===== config.mk =====
export PLATFORM = asap7
export DESIGN_NAME = mem_write_monitor
export DESIGN_NICKNAME = d
export VERILOG_FILES = /design/src/rtl/monitor_pkg.sv /design/src/rtl/write_matcher.sv /design/src/rtl/mem_write_monitor.sv
export SDC_FILE = /design/constraint.sdc
export NUM_CORES = 1
export LEC_CHECK = 0
export BUFFER_PORTS_ARGS = -buffer_cell BUFx2_ASAP7_75t_R
export CAP_MARGIN = 20
export CORE_MARGIN = 0.75
export CORE_UTILIZATION = 40
export CORNER = BC
export DETAILED_ROUTE_END_ITERATION = 8
export GPL_ROUTABILITY_DRIVEN = 0
export PLACE_DENSITY_LB_ADDON = 0.25
export SLEW_MARGIN = 30
export SYNTH_ARGS = -nofsm -noshare
export SYNTH_HDL_FRONTEND = slang
export SYNTH_SLANG_ARGS = --single-unit

===== constraint.sdc =====
# times in ps, capacitances in fF
create_clock -name clk -period 279 [get_ports clk]
set_input_delay 27.9 -clock clk [delete_from_list [all_inputs] [get_ports clk]]
set_output_delay 27.9 -clock clk [all_outputs]
set_load 3 [all_outputs]

===== src/rtl/monitor_pkg.sv =====
// Shared types for the memory-write monitor: FSM state encoding and the
// helper that sizes the match counter.
package monitor_pkg;

   typedef enum logic [2:0] {
      IDLE    = 3'd0,
      RUN     = 3'd1,
      PASS    = 3'd2,
      FAIL    = 3'd3,
      TIMEOUT = 3'd4
   } state_t;

   function automatic int matchCntWidth(input int numChecks);
      return $clog2(numChecks + 1);
   endfunction

endpackage


===== src/rtl/write_matcher.sv =====
// Combinational classifier for one processor write against the expected-write
// table: reports which entry it completes, a data mismatch, or that it is ignored.
module write_matcher #(
   parameter int ADDR_W     = 32,
   parameter int DATA_W     = 32,
   parameter int NUM_CHECKS = 4,
   parameter int IDX_W      = 3
) (
   input  logic [NUM_CHECKS*ADDR_W-1:0] expAddr,
   input  logic [NUM_CHECKS*DATA_W-1:0] expData,
   input  logic [NUM_CHECKS-1:0]        hitMask,
   input  logic [IDX_W-1:0]             index,
   input  logic                         ordered,
   input  logic                         wrValid,
   input  logic [ADDR_W-1:0]            wrAddr,
   input  logic [DATA_W-1:0]            wrData,
   output logic [NUM_CHECKS-1:0]        hit,
   output logic                         mismatch,
   output logic                         ignore
);

   logic found;
   logic hitAddrSeen;
   logic hitDataOk;

   always_comb begin
      hit         = '0;
      mismatch    = 1'b0;
      found       = 1'b0;
      hitAddrSeen = 1'b0;
      hitDataOk   = 1'b0;
      if (wrValid) begin
         if (ordered) begin
            for (int i = 0; i < NUM_CHECKS; i++) begin
               if (IDX_W'(i) == index && expAddr[i*ADDR_W +: ADDR_W] == wrAddr) begin
                  if (expData[i*DATA_W +: DATA_W] == wrData) hit[i] = 1'b1;
                  else                                       mismatch = 1'b1;
               end
            end
         end else begin
            // The lowest-index unhit entry with this address is the one the write targets.
            for (int i = 0; i < NUM_CHECKS; i++) begin
               if (!found && !hitMask[i] && expAddr[i*ADDR_W +: ADDR_W] == wrAddr) begin
                  found = 1'b1;
                  if (expData[i*DATA_W +: DATA_W] == wrData) hit[i] = 1'b1;
                  else                                       mismatch = 1'b1;
               end
            end
            for (int i = 0; i < NUM_CHECKS; i++) begin
               if (hitMask[i] && expAddr[i*ADDR_W +: ADDR_W] == wrAddr) begin
                  hitAddrSeen = 1'b1;
                  if (expData[i*DATA_W +: DATA_W] == wrData) hitDataOk = 1'b1;
               end
            end
            // A committed location overwritten with different data is corruption.
            if (!found && hitAddrSeen && !hitDataOk) mismatch = 1'b1;
         end
      end
      ignore = ~mismatch & ~(|hit);
   end

endmodule


===== src/rtl/mem_write_monitor.sv =====
// Watches the processor memory-write port against a table of expected writes
// and reports a registered PASS / FAIL / TIMEOUT verdict.
//
//   state   | meaning
//   --------+---------------------------------------------------------
//   IDLE    | waiting for start
//   RUN     | counting cycles, checking writes against the table
//   PASS    | every table entry matched (sticky)
//   FAIL    | a write hit a table address with wrong data (sticky)
//   TIMEOUT | watchdog expired before completion (sticky)
module mem_write_monitor
   import monitor_pkg::*;
#(
   parameter int ADDR_W         = 32,
   parameter int DATA_W         = 32,
   parameter int NUM_CHECKS     = 4,
   parameter int ORDERED        = 1,
   parameter int TIMEOUT_CYCLES = 1000,
   parameter int CNT_W          = 16
) (
   input  logic                                  clk,
   input  logic                                  reset,
   input  logic                                  start,
   input  logic                                  MemWriteM,
   input  logic [ADDR_W-1:0]                     DataAdrM,
   input  logic [DATA_W-1:0]                     WriteDataM,
   input  logic [NUM_CHECKS*ADDR_W-1:0]          exp_addr,
   input  logic [NUM_CHECKS*DATA_W-1:0]          exp_data,
   output logic                                  done,
   output logic                                  pass,
   output logic                                  fail,
   output logic                                  timeout,
   output logic [matchCntWidth(NUM_CHECKS)-1:0]  match_cnt,
   output logic [CNT_W-1:0]                      cycle_cnt,
   output logic [ADDR_W-1:0]                     fail_addr,
   output logic [DATA_W-1:0]                     fail_data
);

   localparam int MW = matchCntWidth(NUM_CHECKS);

   state_t                 state, stateNext;
   logic [NUM_CHECKS-1:0]  hitMask, hitMaskNext, hit;
   logic [MW-1:0]          matchNext;
   logic [CNT_W-1:0]       cycleNext;
   logic [ADDR_W-1:0]      failAddrNext;
   logic [DATA_W-1:0]      failDataNext;
   logic                   mismatch, ignore;

   write_matcher #(
      .ADDR_W     (ADDR_W),
      .DATA_W     (DATA_W),
      .NUM_CHECKS (NUM_CHECKS),
      .IDX_W      (MW)
   ) u_matcher (
      .expAddr  (exp_addr),
      .expData  (exp_data),
      .hitMask  (hitMask),
      .index    (match_cnt),
      .ordered  (ORDERED != 0),
      .wrValid  (MemWriteM),
      .wrAddr   (DataAdrM),
      .wrData   (WriteDataM),
      .hit      (hit),
      .mismatch (mismatch),
      .ignore   (ignore)
   );

   always_comb begin
      stateNext    = state;
      hitMaskNext  = hitMask;
      matchNext    = match_cnt;
      cycleNext    = cycle_cnt;
      failAddrNext = fail_addr;
      failDataNext = fail_data;
      if (start) begin
         stateNext    = RUN;
         hitMaskNext  = '0;
         matchNext    = '0;
         cycleNext    = '0;
         failAddrNext = '0;
         failDataNext = '0;
      end else if (state == RUN) begin
         if (mismatch) begin
            stateNext    = FAIL;
            failAddrNext = DataAdrM;
            failDataNext = WriteDataM;
            cycleNext    = cycle_cnt + 1'b1;
         end else begin
            if (!ignore) begin
               matchNext   = match_cnt + 1'b1;
               hitMaskNext = hitMask | hit;
            end
            if (!ignore && match_cnt == MW'(NUM_CHECKS - 1)) begin
               stateNext = PASS;
               cycleNext = cycle_cnt + 1'b1;
            end else if (cycle_cnt == CNT_W'(TIMEOUT_CYCLES - 1)) begin
               // The watchdog edge leaves cycle_cnt at its limit value.
               stateNext = TIMEOUT;
            end else begin
               cycleNext = cycle_cnt + 1'b1;
            end
         end
      end
   end

   always_ff @(posedge clk or negedge reset) begin
      if (!reset) begin
         state     <= IDLE;
         hitMask   <= '0;
         match_cnt <= '0;
         cycle_cnt <= '0;
         fail_addr <= '0;
         fail_data <= '0;
         done      <= 1'b0;
         pass      <= 1'b0;
         fail      <= 1'b0;
         timeout   <= 1'b0;
      end else begin
         state     <= stateNext;
         hitMask   <= hitMaskNext;
         match_cnt <= matchNext;
         cycle_cnt <= cycleNext;
         fail_addr <= failAddrNext;
         fail_data <= failDataNext;
         done      <= (stateNext == PASS) || (stateNext == FAIL) || (stateNext == TIMEOUT);
         pass      <= (stateNext == PASS);
         fail      <= (stateNext == FAIL);
         timeout   <= (stateNext == TIMEOUT);
      end
   end

endmodule


===== asap7_excerpts/config.mk =====
# Some lines of asap7/config.mk
# A value set with ?= is a default, which the design's own settings replace.
export DONT_USE_CELLS          = *x1p*_ASAP7* *xp*_ASAP7*
export DONT_USE_CELLS          += SDF* ICG*
export IO_PLACER_H             ?= M4
export IO_PLACER_V             ?= M5
export PLACE_DENSITY ?= 0.60
export MIN_ROUTING_LAYER       ?= M2
export MIN_CLK_ROUTING_LAYER   ?= M4
export MAX_ROUTING_LAYER       ?= M7

===== asap7_excerpts/tech.lef =====
# Some lines of asap7/lef/asap7_tech_1x_201209.lef
LAYER M1
  TYPE ROUTING ;
  DIRECTION VERTICAL ;
  PITCH 0.036 ;
  WIDTH 0.018 ;
END M1
LAYER M2
  TYPE ROUTING ;
  DIRECTION HORIZONTAL ;
  WIDTH 0.018 ;
  PITCH 0.045 0.036 ;
END M2
LAYER M3
  TYPE ROUTING ;
  DIRECTION VERTICAL ;
  PITCH 0.036 ;
  WIDTH 0.018 ;
END M3
LAYER M4
  TYPE ROUTING ;
  DIRECTION HORIZONTAL ;
  PITCH 0.048 ;
  WIDTH 0.024 ;
END M4
LAYER M5
  TYPE ROUTING ;
  DIRECTION VERTICAL ;
  PITCH 0.048 ;
  WIDTH 0.024 ;
END M5
LAYER M6
  TYPE ROUTING ;
  DIRECTION HORIZONTAL ;
  PITCH 0.064 ;
  WIDTH 0.032 ;
END M6
LAYER M7
  TYPE ROUTING ;
  DIRECTION VERTICAL ;
  PITCH 0.064 ;
  WIDTH 0.032 ;
  TYPE ROUTING ;
  DIRECTION VERTICAL ;
END M7
# Some lines of asap7/lef/asap7sc7p5t_28_R_1x_220121a.lef
SITE asap7sc7p5t
  CLASS CORE ;
  SIZE 0.054 BY 0.270 ;
END asap7sc7p5t

===== asap7_excerpts/setRC.tcl =====
# Some lines of asap7/setRC.tcl
# Resistance in kohm and capacitance in fF, per um of wire. Final timing uses extracted values instead.
set_layer_rc -layer M2 -resistance 4.62311E-02 -capacitance 1.84542E-01
set_layer_rc -layer M3 -resistance 3.63251E-02 -capacitance 1.53955E-01
set_layer_rc -layer M4 -resistance 2.03083E-02 -capacitance 1.89434E-01
set_layer_rc -layer M5 -resistance 1.93005E-02 -capacitance 1.71593E-01
set_layer_rc -layer M6 -resistance 1.18619E-02 -capacitance 1.76146E-01
set_layer_rc -layer M7 -resistance 1.25311E-02 -capacitance 1.47030E-01
set_wire_rc -signal -resistance 3.23151E-02 -capacitance 1.73323E-01
set_wire_rc -clock -resistance 5.13971E-02 -capacitance 1.44549E-01

===== asap7_excerpts/cells.lib =====
/* An excerpt, not the whole library; the values are those that the flow read. It holds, for a
   selection of cell families, the type with the most instances after synthesis (run 1). It also
   covers part of the worst setup path after synthesis (run 1). Some of that path's arcs have their
   delay table, in full. All files have the units and conditions of the first. Everything else is
   left out. */
/* asap7/lib/NLDM/asap7sc7p5t_INVBUF_RVT_FF_nldm_220122.lib.gz */
library (asap7sc7p5t_INVBUF_RVT_FF_nldm_211120) {
  delay_model : table_lookup;
  capacitive_load_unit (1,ff);
  leakage_power_unit : "1pW";
  time_unit : "1ps";
  voltage_unit : "1V";
  nom_temperature : 0;
  nom_voltage : 0.77;
  operating_conditions (PVT_0P77V_0C) {
    process : 1;
    temperature : 0;
    voltage : 0.77;
  }
  lu_table_template (delay_template_7x7_x1) {
    variable_1 : input_net_transition;
    variable_2 : total_output_net_capacitance;
  }
  cell (INVx1_ASAP7_75t_R) {
    area : 0.04374;
    leakage_power () {
      value : 32.6162;
    }
    pin (Y) {
      direction : output;
      function : "!A";
    }
    pin (A) {
      direction : input;
      capacitance : 0.683716;
    }
  }
  cell (INVx2_ASAP7_75t_R) {
    area : 0.05832;
    pin (Y) {
      direction : output;
      function : "!A";
      timing () {
        related_pin : "A";
        timing_sense : negative_unate;
        timing_type : combinational;
        cell_rise (delay_template_7x7_x1) {
          index_1 ("5, 10, 20, 40, 80, 160, 320");
          index_2 ("1.44, 2.88, 5.76, 11.52, 23.04, 46.08, 92.16");
          values ( \
            "4.89116, 6.83512, 10.7036, 18.2808, 33.4802, 63.7118, 124.294", \
            "6.27745, 8.52927, 12.3304, 19.9639, 35.1223, 65.3697, 125.889", \
            "8.25895, 11.2629, 15.8389, 23.4689, 38.5453, 68.7406, 129.233", \
            "10.978, 14.9511, 21.1601, 30.3434, 45.7047, 75.9444, 136.188", \
            "14.7425, 20.1642, 28.4331, 40.8575, 59.4439, 89.9515, 150.031", \
            "20.3441, 27.3995, 38.5863, 55.3843, 80.322, 117.479, 178.268", \
            "28.7247, 38.2065, 52.6754, 75.2637, 109.333, 159.068, 234.122" \
          );
        }
      }
    }
    pin (A) {
      direction : input;
      capacitance : 1.32045;
    }
  }
}
/* asap7/lib/NLDM/asap7sc7p5t_SIMPLE_RVT_FF_nldm_211120.lib.gz */
library (asap7sc7p5t_SIMPLE_RVT_FF_nldm_250407) {
  lu_table_template (delay_template_7x7) {
    variable_1 : input_net_transition;
    variable_2 : total_output_net_capacitance;
  }
  cell (OR3x1_ASAP7_75t_R) {
    area : 0.08748;
    pin (Y) {
      direction : output;
      function : "(A) + (B) + (C)";
      timing () {
        related_pin : "B";
        timing_sense : positive_unate;
        timing_type : combinational;
        cell_fall (delay_template_7x7) {
          index_1 ("5, 10, 20, 40, 80, 160, 320");
          index_2 ("0.72, 1.44, 2.88, 5.76, 11.52, 23.04, 46.08");
          values ( \
            "19.2169, 21.7814, 26.0397, 33.4254, 47.1044, 73.8192, 127.044", \
            "20.2748, 22.8326, 27.0857, 34.4821, 48.1633, 74.8882, 128.115", \
            "22.4748, 25.0305, 29.2927, 36.6892, 50.3726, 77.0935, 130.352", \
            "25.9875, 28.6273, 33.0291, 40.5594, 54.3197, 81.0686, 134.302", \
            "31.447, 34.216, 38.7115, 46.3394, 60.2711, 87.1582, 140.417", \
            "40.3625, 43.3191, 47.9924, 55.8124, 69.782, 96.7108, 150.181", \
            "54.7927, 58.0733, 63.2417, 71.4313, 85.6963, 112.686, 165.906" \
          );
        }
      }
    }
    pin (A) {
      direction : input;
      capacitance : 0.653695;
    }
    pin (B) {
      direction : input;
      capacitance : 0.613187;
    }
    pin (C) {
      direction : input;
      capacitance : 0.646268;
    }
  }
  cell (XOR2x2_ASAP7_75t_R) {
    area : 0.16038;
    cell_leakage_power : 157.72;
    leakage_power () {
      value : 157.72;
    }
    pin (Y) {
      direction : output;
      function : "(A * !B) + (!A * B)";
    }
    pin (A) {
      direction : input;
      capacitance : 0.995826;
    }
    pin (B) {
      direction : input;
      capacitance : 1.08174;
    }
  }
}
/* asap7/lib/NLDM/asap7sc7p5t_SEQ_RVT_FF_nldm_220123.lib */
library (asap7sc7p5t_SEQ_RVT_FF_nldm_220123) {
  cell (DFFASRHQNx1_ASAP7_75t_R) {
    area : 0.37908;
    leakage_power () {
      value : 190.671;
    }
    pin (QN) {
      direction : output;
      function : "IQN";
    }
    pin (CLK) {
      direction : input;
      capacitance : 0.503152;
    }
    pin (D) {
      direction : input;
      capacitance : 0.623429;
    }
    pin (RESETN) {
      direction : input;
      capacitance : 0.802909;
    }
    pin (SETN) {
      direction : input;
      capacitance : 1.16446;
    }
    ff (IQN,IQNN) {
      clear : "!SETN";
      clocked_on : "CLK";
      next_state : "!D";
      preset : "!RESETN";
    }
  }
}

# Use of the excerpt's cells after synthesis (run 1)
# cell n total_area_um2
set synth_cell_usage {}
lappend synth_cell_usage {INVx1 149 6.517}
lappend synth_cell_usage {XOR2x2 136 21.812}
lappend synth_cell_usage {DFFASRHQNx1 90 34.117}
lappend synth_cell_usage {OR3x1 15 1.312}
lappend synth_cell_usage {INVx2 2 0.117}
lappend synth_cell_usage {{other types (36)} 560 63.860}
lappend synth_cell_usage {total 952 127.735}

# Cell delays on the worst setup path before layout (run 1)
# Ideal clock, no wire load.
dict set report synth_launch {
  path_kind {register to register}
  launch_clock_arrival_ps 0.0
}
# cell pins edges in_slew_ps fanout load_fF arc_delay_ps
set synth_arcs {}
lappend synth_arcs {DFFASRHQNx1 {CLK to QN} {rise to fall} 0.0 6 5.20 53.0}
lappend synth_arcs {INVx2 {A to Y} {fall to rise} 37.8 7 7.66 23.5}
lappend synth_arcs {AND5x1 {B to Y} {rise to rise} 30.6 1 0.56 31.0}
lappend synth_arcs {AND5x1 {E to Y} {rise to rise} 11.8 1 1.08 31.2}
lappend synth_arcs {AND5x2 {A to Y} {rise to rise} 14.4 2 1.07 23.9}
lappend synth_arcs {AO32x1 {B2 to Y} {rise to rise} 11.2 2 1.85 21.9}
lappend synth_arcs {OA21x2 {A1 to Y} {rise to rise} 16.3 5 3.69 22.8}
lappend synth_arcs {OA31x2 {A1 to Y} {rise to rise} 15.3 4 4.09 28.7}
lappend synth_arcs {NOR2x2 {B to Y} {rise to fall} 17.6 3 2.56 10.4}
lappend synth_arcs {BUFx6f {A to Y} {fall to fall} 14.0 10 12.57 19.4}
lappend synth_arcs {OR3x1 {B to Y} {fall to fall} 14.2 1 1.09 22.5}
lappend synth_arcs {AOI21x1 {A2 to Y} {fall to rise} 10.8 1 0.62 8.6}
dict set report synth_capture {
  arrival_time_ps 297.0
  required_ps 263.8
  setup_slack_ps -33.1
}

==> run summary, run 1 <==
Worst hold path type: in2async
# DRC: 0
CP Capture Type: flip-flop
WL final: 4.784 mm
WS Path Type: reg2reg
Min Tclk post-route: 300.4 ps
Clock slew at reported path FFs: 21 ps
Total power: 1.418 mW
CP startpoint: match_cnt[1]
Violated checks: negative setup slack
ANT cells: 0
Commonest non-fill, non-tap cell in the layout: BUFx2
Max clock buf depth: 2
Mean Syn Cell Area: 0.1342 µm²
Fin. max-slew vios: 0
Depth of the CTS H-tree: 3
CTS Buf Count: 9
Least-Margin Pin Slew: 71.21 ps
Die span in y: 19.37 µm
Post-Route Skew: 3.274 ps
Initial Utilization: 40.84%
FMAX: 3328 MHz
Slowest-stage cell, CP: DFFASRHQNx1
CP Buf/Inv Count: 2
Synth async-reset ratio: 100.0%
Outcome: finished with violations
Vias in the first global route: 11670
Post-route ant nets: 0
Unique cell type count in the Yosys netlist: 41
Mapped Area: 127.7 µm²
Core footprint: 312.7 µm²
Main flop type after synthesis: DFFASRHQNx1
Clock sink count: 90
Syn-to-layout area delta: 42.51%
Startpoint Class: flip-flop
Worst path top cell family by delay: compound AO/OA/AOI/OAI gates
Register-to-Register Path Depth: 11
Period utilization: 107.7%
GRT Residual Overflow: 0
Via count: 12410
Layout cell share with drive strength beyond 1: 55.96%
Pre-CTS setup slack: -39.21 ps
CP Depth: 11
Fin nets: 1939
Slew headroom: 77.75%
Wire length per cell: 2.735 µm
RSZ-0062 raised after global routing: true
Tot GR Track Use: 15.08%
CTS tree: done
Post-synth top area cell: DFFASRHQNx1
FF-to-FF Start: match_cnt[1]
Die W: 19.37 µm
Share of the synthesized area in the top cell type: 26.71%
Most frequent cells in the layout: 416 x BUFx2, 170 x BUFx3, 147 x INVx1
Iter 0 DRT Violations: 246
Fin worst setup slack: -21.44 ps
CP arrival: 338 ps
CP Cell Sequence: INVx2 > AND5x1 > AND5x1 > AND5x2 > AO32x1 > OA21x2 > OA31x2 > NOR2x2 > BUFx6f > OAI21x1 > OA211x2
Root Driver: BUFx4
Final Hold Fails: 0
Via density: 7.094
Largest fanout on the critical path: 6
Sequential area share after synthesis: 26.71%
Top cell by count, worst path: AND5x1
Leakage dissipation: 114.6 nW
Largest net degree at the start of global routing: 41
Die area: 375.2 µm²
# setup viols final: 86
Max-cap violation count: 0
Clock latency on the worst-skew pair: 51 ps
YS warnings: 1
I/O pin cnt: 411
First-pass GRT wire length: 6.711 mm
Mapped Cells: 952
#FFs+latches synth: 90
Worst EP required: 316 ps
Worst path max stage delay: 49 ps
Cell Pwr Density: 7788 mW/mm²
Port buffer count: 410
DP HPWL: 4.065 mm
Rows: 65
Synth top area cells: DFFASRHQNx1 27%, XOR2x2 17%, XNOR2x2 12%
DR pass1 iterations: 4
Maximum VDD drop: 2.650 mV
==> area by class of cell <==
cell class                 instances  area, µm²
fill                            1760      130.7
multi-input combinational        662      82.52
timing repair buffer             611      49.27
sequential                        90      34.12
inverter                         151      6.678
tie                               90      3.937
tap                              130      3.791
clock buffer                      12      1.458
clock inverter                     3     0.2624
==> state kept, by name (all words and copies together) (netlist names) <==
signal and flops:
fail_data 32, state 3, timeout 1, done 1, pass 1, fail_addr 32, fail 1, cycle_cnt 16
match_cnt 3
==> logic make-up after synthesis <==
| group | Yosys count | share of synthesized area [%] |
|---|---|---|
| DFF | 90 | 26.71 |
| xor gates and xnor gates | 238 | 29.96 |
| AOI/OAI and AO/OA | 178 | 15.71 |
| other | 1 | 0.03424 |
| buffers and inverters | 200 | 8.823 |
| and+or+nand+nor | 245 | 18.76 |
==> worst register-to-register path: stages, from the launching register on <==
cell and delay [ps]:
DFFASRHQNx1 49, INVx2 16, AND5x1 30, AND5x1 29, AND5x2 25, AO32x1 22, OA21x2 24, OA31x2 28
NOR2x2 16, BUFx6f 21, OAI21x1 9, OA211x2 20
==> Yosys cell counts (all sizes together), types with 4 or more instances <==
cell,instances
INV,151
XOR2,138
XNOR2,100
DFFASRHQN,90
AO21,78
AND3,75
OR4,55
BUF,49
AND4,35
AO22,21
NAND2,19
OA211,16
OAI22,16
AND5,15
OR3,15
OAI21,13
NOR2,10
AOI22,9
OR5,9
OA21,7
OA22,6
AO221,5
AND2,4
OR2,4
==> metrics by stage <==
stage	instance area, µm²	cells	util, %	hold WS, ps	TNS [ps]
floorplan	132.1	1041	-	11.00	-1371
finish	182.0	1749	58.21	4.351	-1215
CTS	182.0	1750	58.20	4.074	-1047
detailed placement	177.5	1713	56.74	39.00	-2362
global placement	177.5	1713	56.74	39.92	-1964
global route	182.0	1749	58.21	2.294	-1648
==> where the power goes <==
part	leakage (nW)	internal (mW)	switching, mW
registers	9.62	0.353	0.00880
clock network	1.38	0.137	0.174
logic	104	0.423	0.321
total	115	0.913	0.504
==> routing by layer <==
layer | up-vias | track usage [%] | wire length, µm
M7 | - | 0 | 0
M6 | 0 | 0 | 0
M5 | 0 | 4.639 | 247
M4 | 202 | 7.546 | 767
M3 | 1077 | 30.50 | 2196
M2 | 6632 | 31.10 | 1573
M1 | 4496 | - | -
==> worst paths after layout <==
| check | to | slack [ps] |
|---|---|---|
| setup / recovery | cycle_cnt[4] | -21 |
| max in group asynchronous | fail_addr[8] | 246 |
| hold / removal | cycle_cnt[11] | 4 |
| hold reg to reg | cycle_cnt[12] | 46 |
| setup reg to reg | cycle_cnt[4] | -21 |
| min in group clk | fail_addr[30] | 7 |
==> timing repair <==
item                                    4_1_cts  5_1_grt
pin swaps                                    28        9
setup buffers                                10        1
hold buffers                                  4        0
gates cloned                                  8        0
endpoints found under the setup margin       84       88
endpoints found under the hold margin        19        0
gates resized for setup                      29        4
No activity file was read; power rests on OpenSTA's default activity.
==> run 2: changes to the inputs <==
ABC_AREA = 1   (was not set)
SETUP_SLACK_MARGIN = 10.0   (was not set)
==> run 2 against run 1 <==
The flow still finishes with violations (negative setup slack). Cell count grew 0.69%. Global-route usage is 4.7 points lower. Flip-flop and latch count is the same. Design area rose by 5.6%. Highest routed layer unchanged. Sequential power up 15%. Clock skew decreased by 0.12 ps. Largest cell class unchanged. Combinational power is 9.0% higher. First-iteration DRC count is 44% lower.
==> run summary, run 2 <==
Syn-to-layout area delta: 35.55%
Depth of the CTS H-tree: 3 (unchanged)
Internal: 921.1 µW (+0.86%)
Flop pwr share: 27.4% (+1.9 points)
Main flop type after synthesis: DFFASRHQNx1
DR pass1 iterations: 4 (unchanged)
Port buffer count: 410 (unchanged)
Post-Place Cells: 1714 (+0.058%)
Share of the synthesized area in the top cell type: 24.06% (-2.7 points)
Reg-to-Reg End: cycle_cnt[12]
Mapped Area: 141.8 µm² (+11%)
Reg2Reg Setup Slack: -1 ps (+20 ps)
Die span in y: 20.33 µm (+4.9%)
FF+latch area: 34.12 µm² (unchanged)
#FFs+latches synth: 90 (unchanged)
Sequential area share after synthesis: 24.06% (-2.7 points)
Switching pwr: 602.9 µW (+20%)
Wl on M2: 1.234 mm (-22%)
Fin nets: 1942 (+0.15%)
Top cell by count, worst path: NAND2x1
Final Hold Fails: 0 (unchanged)
# DRC: 0 (unchanged)
M4 wire len: 437 µm (-43%)
CTS tree: done
# fillers: 1937 (+10%)
Worst hold path type: in2async
Commonest cells in the netlist: 186 x NOR2x1, 101 x NAND2x1, 100 x XOR2x2, 94 x INVx1, 90 x DFFASRHQNx1
Post-route ant nets: 0 (unchanged)
Slowest-stage cell, CP: DFFASRHQNx1
CP Buf/Inv Count: 4 (+2)
CP Cell Sequence: BUFx3 > NAND3x1 > NOR2x1 > NAND2x1 > NOR2x1 > NAND2x1 > NOR3x1 > BUFx3 > NAND2x1 > NAND2x1 > OAI21x1 > AOI21x1 > OAI21x1 > BUFx3 > BUFx6f > NAND2x2 > OAI21x1
Layout cell share with drive strength beyond 1: 55.21% (-0.75 points)
Post-Route Skew: 3.156 ps (-0.1180 ps)
CP arrival: 317 ps (-20 ps)
Iter 0 DRT Violations: 138 (-44%)
Wire length per cell: 2.014 µm (-26%)
Via count: 10580 (-15%)
Outcome: finished with violations
DP HPWL: 3.024 mm (-26%)
Commonest non-fill, non-tap cell in the layout: BUFx2
Cell Pwr Density: 7929 mW/mm² (+1.8%)
Worst path top cell family by delay: simple AND/OR/NAND/NOR gates
GRT Residual Overflow: 0 (unchanged)
ANT cells: 0 (unchanged)
Period utilization: 100.4% (-7.3 points)
Root Driver: BUFx4
Tot GR Track Use: 10.42% (-4.7 points)
Min Tclk post-route: 280.0 ps (-20.42 ps)
Worst path max stage delay: 52 ps (+2 ps)
RSZ-0062 raised after global routing: true
Violated checks: negative setup slack
Most frequent cell after synthesis: NOR2x1
Pre-CTS setup slack: -6.312 ps (+32.89 ps)
Combinational share of power: 53.3% (+0.8 points)
CP Capture Type: flip-flop
Rows: 69 (+6.2%)
Least-Margin Pin Slew: 175.9 ps (+104.7 ps)
Fin worst setup slack: -1.021 ps (+20.42 ps)
Post-synth top area cell: DFFASRHQNx1
Die area: 413.2 µm² (+10%)
WL final: 3.546 mm (-26%)
Synth async-reset ratio: 100.0% (unchanged)
Mean Syn Cell Area: 0.1347 µm² (+0.37%)
First-pass GRT wire length: 5.401 mm (-20%)
Largest fanout on the critical path: 7 (+1)
TNS Setup: -1.207 ps (+1213 ps)
Register-to-Register Path Depth: 17 (+6)
Clock share of power: 19.4% (-2.6 points)
Top Registers: fail_addr: 32 flops, fail_data: 32 flops, cycle_cnt: 16 flops
Synth top area cells: DFFASRHQNx1 24%, NOR2x1 11%, XOR2x2 11%
I/O pin cnt: 411 (unchanged)
Core footprint: 350.1 µm² (+12%)
Worst EP required: 316 ps (about the same)
# setup viols final: 2 (-98%)
Sw Share: 39.56% (+4.0 points)
WS Path Type: reg2reg
Max clock buf depth: 2 (unchanged)
Clock latency on the worst-skew pair: 50 ps (about the same)
Vias in the first global route: 10590 (-9.3%)
Initial Utilization: 40.50% (-0.34 points)
Clock sink count: 90 (unchanged)
Via density: 6.006 (-15%)
CTS Buf Count: 9 (unchanged)
Startpoint Class: flip-flop
Die W: 20.33 µm (+4.9%)
FMAX: 3571 MHz (+7.3%)
Fin. max-slew vios: 0 (unchanged)
Dpl cell area: 185.2 µm² (+4.4%)
Largest net degree at the start of global routing: 88 (+110%)
WL M3: 1.653 mm (-25%)
Most frequent cells in the layout: 415 x BUFx2, 122 x NOR2x1, 100 x XOR2x2
Leakage dissipation: 124.8 nW (+8.9%)
Multi-input gate area: 104.0 µm² (+26%)
Design Area, Final: 192.2 µm² (+5.6%)
FF-to-FF Start: match_cnt[2]
YS warnings: 1 (unchanged)
Non-filler cells in the finished layout: 1761 (+0.69%)
Clock slew at reported path FFs: 22 ps (about the same)
Slew headroom: 45.04% (-33 points)
Max-cap violation count: 0 (unchanged)
Mapped Cells: 1053 (+11%)
Unique cell type count in the Yosys netlist: 35 (-15%)
WHS: 5.183 ps (+0.8316 ps)
Maximum VDD drop: 2.562 mV (-3.3%)
[run 2: layout make-up]
class | instances | area share, %
Multi-Input combinational cell | 832 | 54.13
Timing Repair Buffer | 493 | 20.72
Sequential cell | 90 | 17.75
Inverter | 102 | 2.420
Tap cell | 138 | 2.093
Tie cell | 90 | 2.048
Clock buffer | 11 | 0.6068
Clock inverter | 5 | 0.2351
[run 2: tightest hold or removal path, cell delays in order]
cell	delay [ps]
BUFx2	10
BUFx2	12
BUFx2	14
BUFx2	16
[run 2: repair_timing]
item                                   in CTS  in global routing
setup endpoints to repair                  84                 85
endpoints found under the hold margin       6                  0
setup buffers                              11                 11
hold buffers                                4                  0
pin swaps                                   3                  6
gates resized for setup                    29                 11
gates cloned                                6                  0
[run 2: through the flow]
step	power (mW)	util (%)
detailed placement	1.209	52.90
global route	1.581	54.91
global placement	1.204	52.90
finish	1.524	54.91
CTS	1.526	54.48
floorplan	0.9574	-
[run 2: kinds of logic after synthesis]
logic type	share of synthesized area, %
other cells	0.03085
flops	24.06
simple gates	31.79
buf+inv	5.377
xor+xnor	30.69
compound gates	8.051
[run 2: power groups by stage]
stage / Clock (mW) / Sequential (mW) / Combinational (mW)
5_1_grt: 0.316 / 0.420 / 0.844
3_3_place_gp: 0 / 0.425 / 0.780
6_report: 0.295 / 0.417 / 0.812
4_1_cts: 0.300 / 0.418 / 0.808
3_5_place_dp: 0 / 0.425 / 0.784
2_1_floorplan: 0 / 0.423 / 0.535
[run 2: per-layer routing]
metal,GRT usage [%],part of all wire [%]
M2,22.06,35
M3,20.57,47
M4,4.544,12
M5,4.009,6.2
M6,0,0
M7,0,0
[run 2: worst max path at each step]
stage                       from            end  cells past startpoint  slack (ps)
finish              match_cnt[2]  cycle_cnt[12]                     17          -1
global route        match_cnt[0]   fail_addr[6]                     16         -12
CTS                 match_cnt[0]  cycle_cnt[13]                     17        -0.2
detailed placement  match_cnt[2]   fail_addr[2]                     14          -6
global placement    match_cnt[2]   fail_addr[9]                     14          -4
floorplan           match_cnt[1]  cycle_cnt[12]                     15          -1
==> run 3: changes to the inputs <==
HOLD_SLACK_MARGIN = 8.0   (was not set)
==> run 3 against run 2 <==
The run still ends with negative setup slack unresolved. Design area rose by 0.80%. Global-route usage rose by 0.10 points. Setup slack improved by 0.36 ps. Register-to-register slack barely moved. Clock power barely moved. Die area did not move. Count of clock-buffer cells in the layout did not move. Critical path type unchanged. Highest routed layer unchanged.
==> run summary, run 3 (synthesis gave the netlist of run 2 again) <==
Outcome: finished with violations
Maximum VDD drop: 2.571 mV (+0.35%)
Die span in y: 20.33 µm (unchanged)
WS Path Type: reg2reg
Max-cap violation count: 0 (unchanged)
Total power: 1.531 mW (+0.42%)
Root Driver: BUFx4
Switching pwr: 604.6 µW (+0.27%)
GRT Residual Overflow: 0 (unchanged)
DR pass1 iterations: 4 (unchanged)
Vias in the first global route: 10720 (+1.2%)
Clock share of power: 19.3% (about the same)
Flop pwr share: 27.2% (-0.2 points)
Final Hold Fails: 0 (unchanged)
Via count: 10710 (+1.2%)
Largest net degree at the start of global routing: 88 (unchanged)
Least-Margin Pin Slew: 169.4 ps (-6.521 ps)
Combinational share of power: 53.5% (+0.2 points)
Slowest-stage cell, CP: DFFASRHQNx1
Post-Place Cells: 1714 (unchanged)
Commonest non-fill, non-tap cell in the layout: BUFx2
Tot GR Track Use: 10.52% (+0.10 points)
# setup viols final: 5 (+3)
Layout cell share with drive strength beyond 1: 55.78% (+0.57 points)
Wire length per cell: 2.004 µm (-0.48%)
Design Area, Final: 193.8 µm² (+0.80%)
Depth of the CTS H-tree: 3 (unchanged)
# DRC: 0 (unchanged)
CTS Buf Count: 9 (unchanged)
Sw Share: 39.50% (-0.059 points)
Post-Route Skew: 3.296 ps (+0.1400 ps)
Rows: 69 (unchanged)
Core footprint: 350.1 µm² (unchanged)
I/O pin cnt: 411 (unchanged)
ANT cells: 0 (unchanged)
Initial Utilization: 40.50% (unchanged)
Period utilization: 100.2% (-0.13 points)
Clock slew at reported path FFs: 22 ps (about the same)
Max clock buf depth: 2 (unchanged)
CP Capture Type: flip-flop
CP arrival: 316 ps (about the same)
First-pass GRT wire length: 5.456 mm (+1.0%)
Die area: 413.2 µm² (unchanged)
Most frequent cells in the layout: 436 x BUFx2, 122 x NOR2x1, 100 x XOR2x2
Top cell by count, worst path: NOR2x2
Top Registers: fail_addr: 32 flops, fail_data: 32 flops, cycle_cnt: 16 flops
Min Tclk post-route: 279.7 ps (-0.3634 ps)
Die W: 20.33 µm (unchanged)
Fin. max-slew vios: 0 (unchanged)
Port buffer count: 410 (unchanged)
DP HPWL: 3.024 mm (unchanged)
Via density: 6.008 (about the same)
Worst EP required: 316 ps (about the same)
CTS tree: done
Fin worst setup slack: -0.6580 ps (+0.3634 ps)
Clock latency on the worst-skew pair: 50 ps (about the same)
Internal: 925.9 µW (+0.52%)
Clock sink count: 90 (unchanged)
Startpoint Class: flip-flop
Violated checks: negative setup slack
FMAX: 3576 MHz (+0.13%)
Dpl cell area: 185.2 µm² (unchanged)
Non-filler cells in the finished layout: 1782 (+1.2%)
Cell Pwr Density: 7900 mW/mm² (-0.37%)
Iter 0 DRT Violations: 119 (-14%)
Worst hold path type: in2reg
Post-route ant nets: 0 (unchanged)
Syn-to-layout area delta: 36.63%
RSZ-0062 raised after global routing: true
Largest fanout on the critical path: 9 (+2)
Slew headroom: 47.08% (+2.0 points)
Worst path max stage delay: 46 ps (-6 ps)
Fin nets: 1963 (+1.1%)
WL final: 3.571 mm (+0.71%)
Leakage dissipation: 125.7 nW (+0.73%)
CP Cell Sequence: BUFx3 > NOR2x2 > NAND2x2 > INVx3 > NAND3x2 > NOR2x2 > NAND2x2 > NOR3x2 > AOI22x1 > AOI21x1 > NOR2x2 > NOR2x2 > BUFx6f > BUFx6f > NOR2x2 > AO21x2
==> run 3: cell types whose count changed in the layout (fill, tap and decap cells not counted), sizes merged <==
cell	previous run	this run
BUF	504	525
==> run 3: per-stage QoR <==
stage               hold slack [ps]  setup TNS (ps)  setup slack, ps  utilization (%)
floorplan                     11.00          -5.539           -1.445                -
global placement              28.80          -106.4           -3.843            52.90
detailed placement            28.73          -173.4           -6.312            52.90
CTS                           8.383         -0.2642          -0.2316            54.91
global route                  8.494          -631.4           -11.61            55.34
finish                        12.06          -2.125          -0.6580            55.34
==> run 3: final timing paths <==
kind | start | to | slack (ps) | cells after the start
max | match_cnt[0] | fail_addr[8] | -0.7 | 16
min | DataAdrM[18] | fail_addr[18] | 12 | 3
max reg2reg | match_cnt[0] | fail_addr[8] | -0.7 | 16
min reg2reg | state[1] | state[1] | 46 | 1
max in group asynchronous | reset | match_cnt[2] | 198 | 5
min in group asynchronous | reset | fail_data[7] | 16 | 5
==> run 3: critical path: cells and delay by family (launching register included) <==
family	cells	cell delay (ps)
and+or+nand+nor	9	99
buffers and inverters	4	71
DFF	1	46
AOI/OAI and AO/OA	3	43
==> run 3: what timing repair did <==
| item | 4_1_cts | 5_1_grt |
|---|---|---|
| endpoints found under the hold margin | 41 | 0 |
| gates resized for setup | 29 | 11 |
| hold buffers | 25 | 0 |
| setup buffers | 11 | 11 |
| cloned | 6 | 0 |
| setup endpoints to repair | 84 | 85 |
| pin swaps | 3 | 6 |
==> run 3: area by class of cell <==
class / count / area, µm²
clock buffer: 11 / 1.166
clock inverter: 5 / 0.4520
fill: 1930 / 156.3
inverter: 102 / 4.651
multi-input combinational: 832 / 104.0
sequential: 90 / 34.12
tap: 138 / 4.024
tie: 90 / 3.937
timing repair buffer: 514 / 41.36
==> run 3: per-layer routing <==
metal	GRT usage, %	routed length [µm]
M2	22.17	1242
M3	20.92	1671
M4	4.534	435
M5	4.029	222
M6	0	0
M7	0	0
==> run 3: power groups by stage <==
stage | Sequential, mW | Clock (mW) | Combinational (mW)
2_1_floorplan | 0.423 | 0 | 0.535
3_3_place_gp | 0.425 | 0 | 0.780
3_5_place_dp | 0.425 | 0 | 0.784
4_1_cts | 0.418 | 0.300 | 0.815
5_1_grt | 0.420 | 0.316 | 0.851
6_report | 0.417 | 0.295 | 0.818
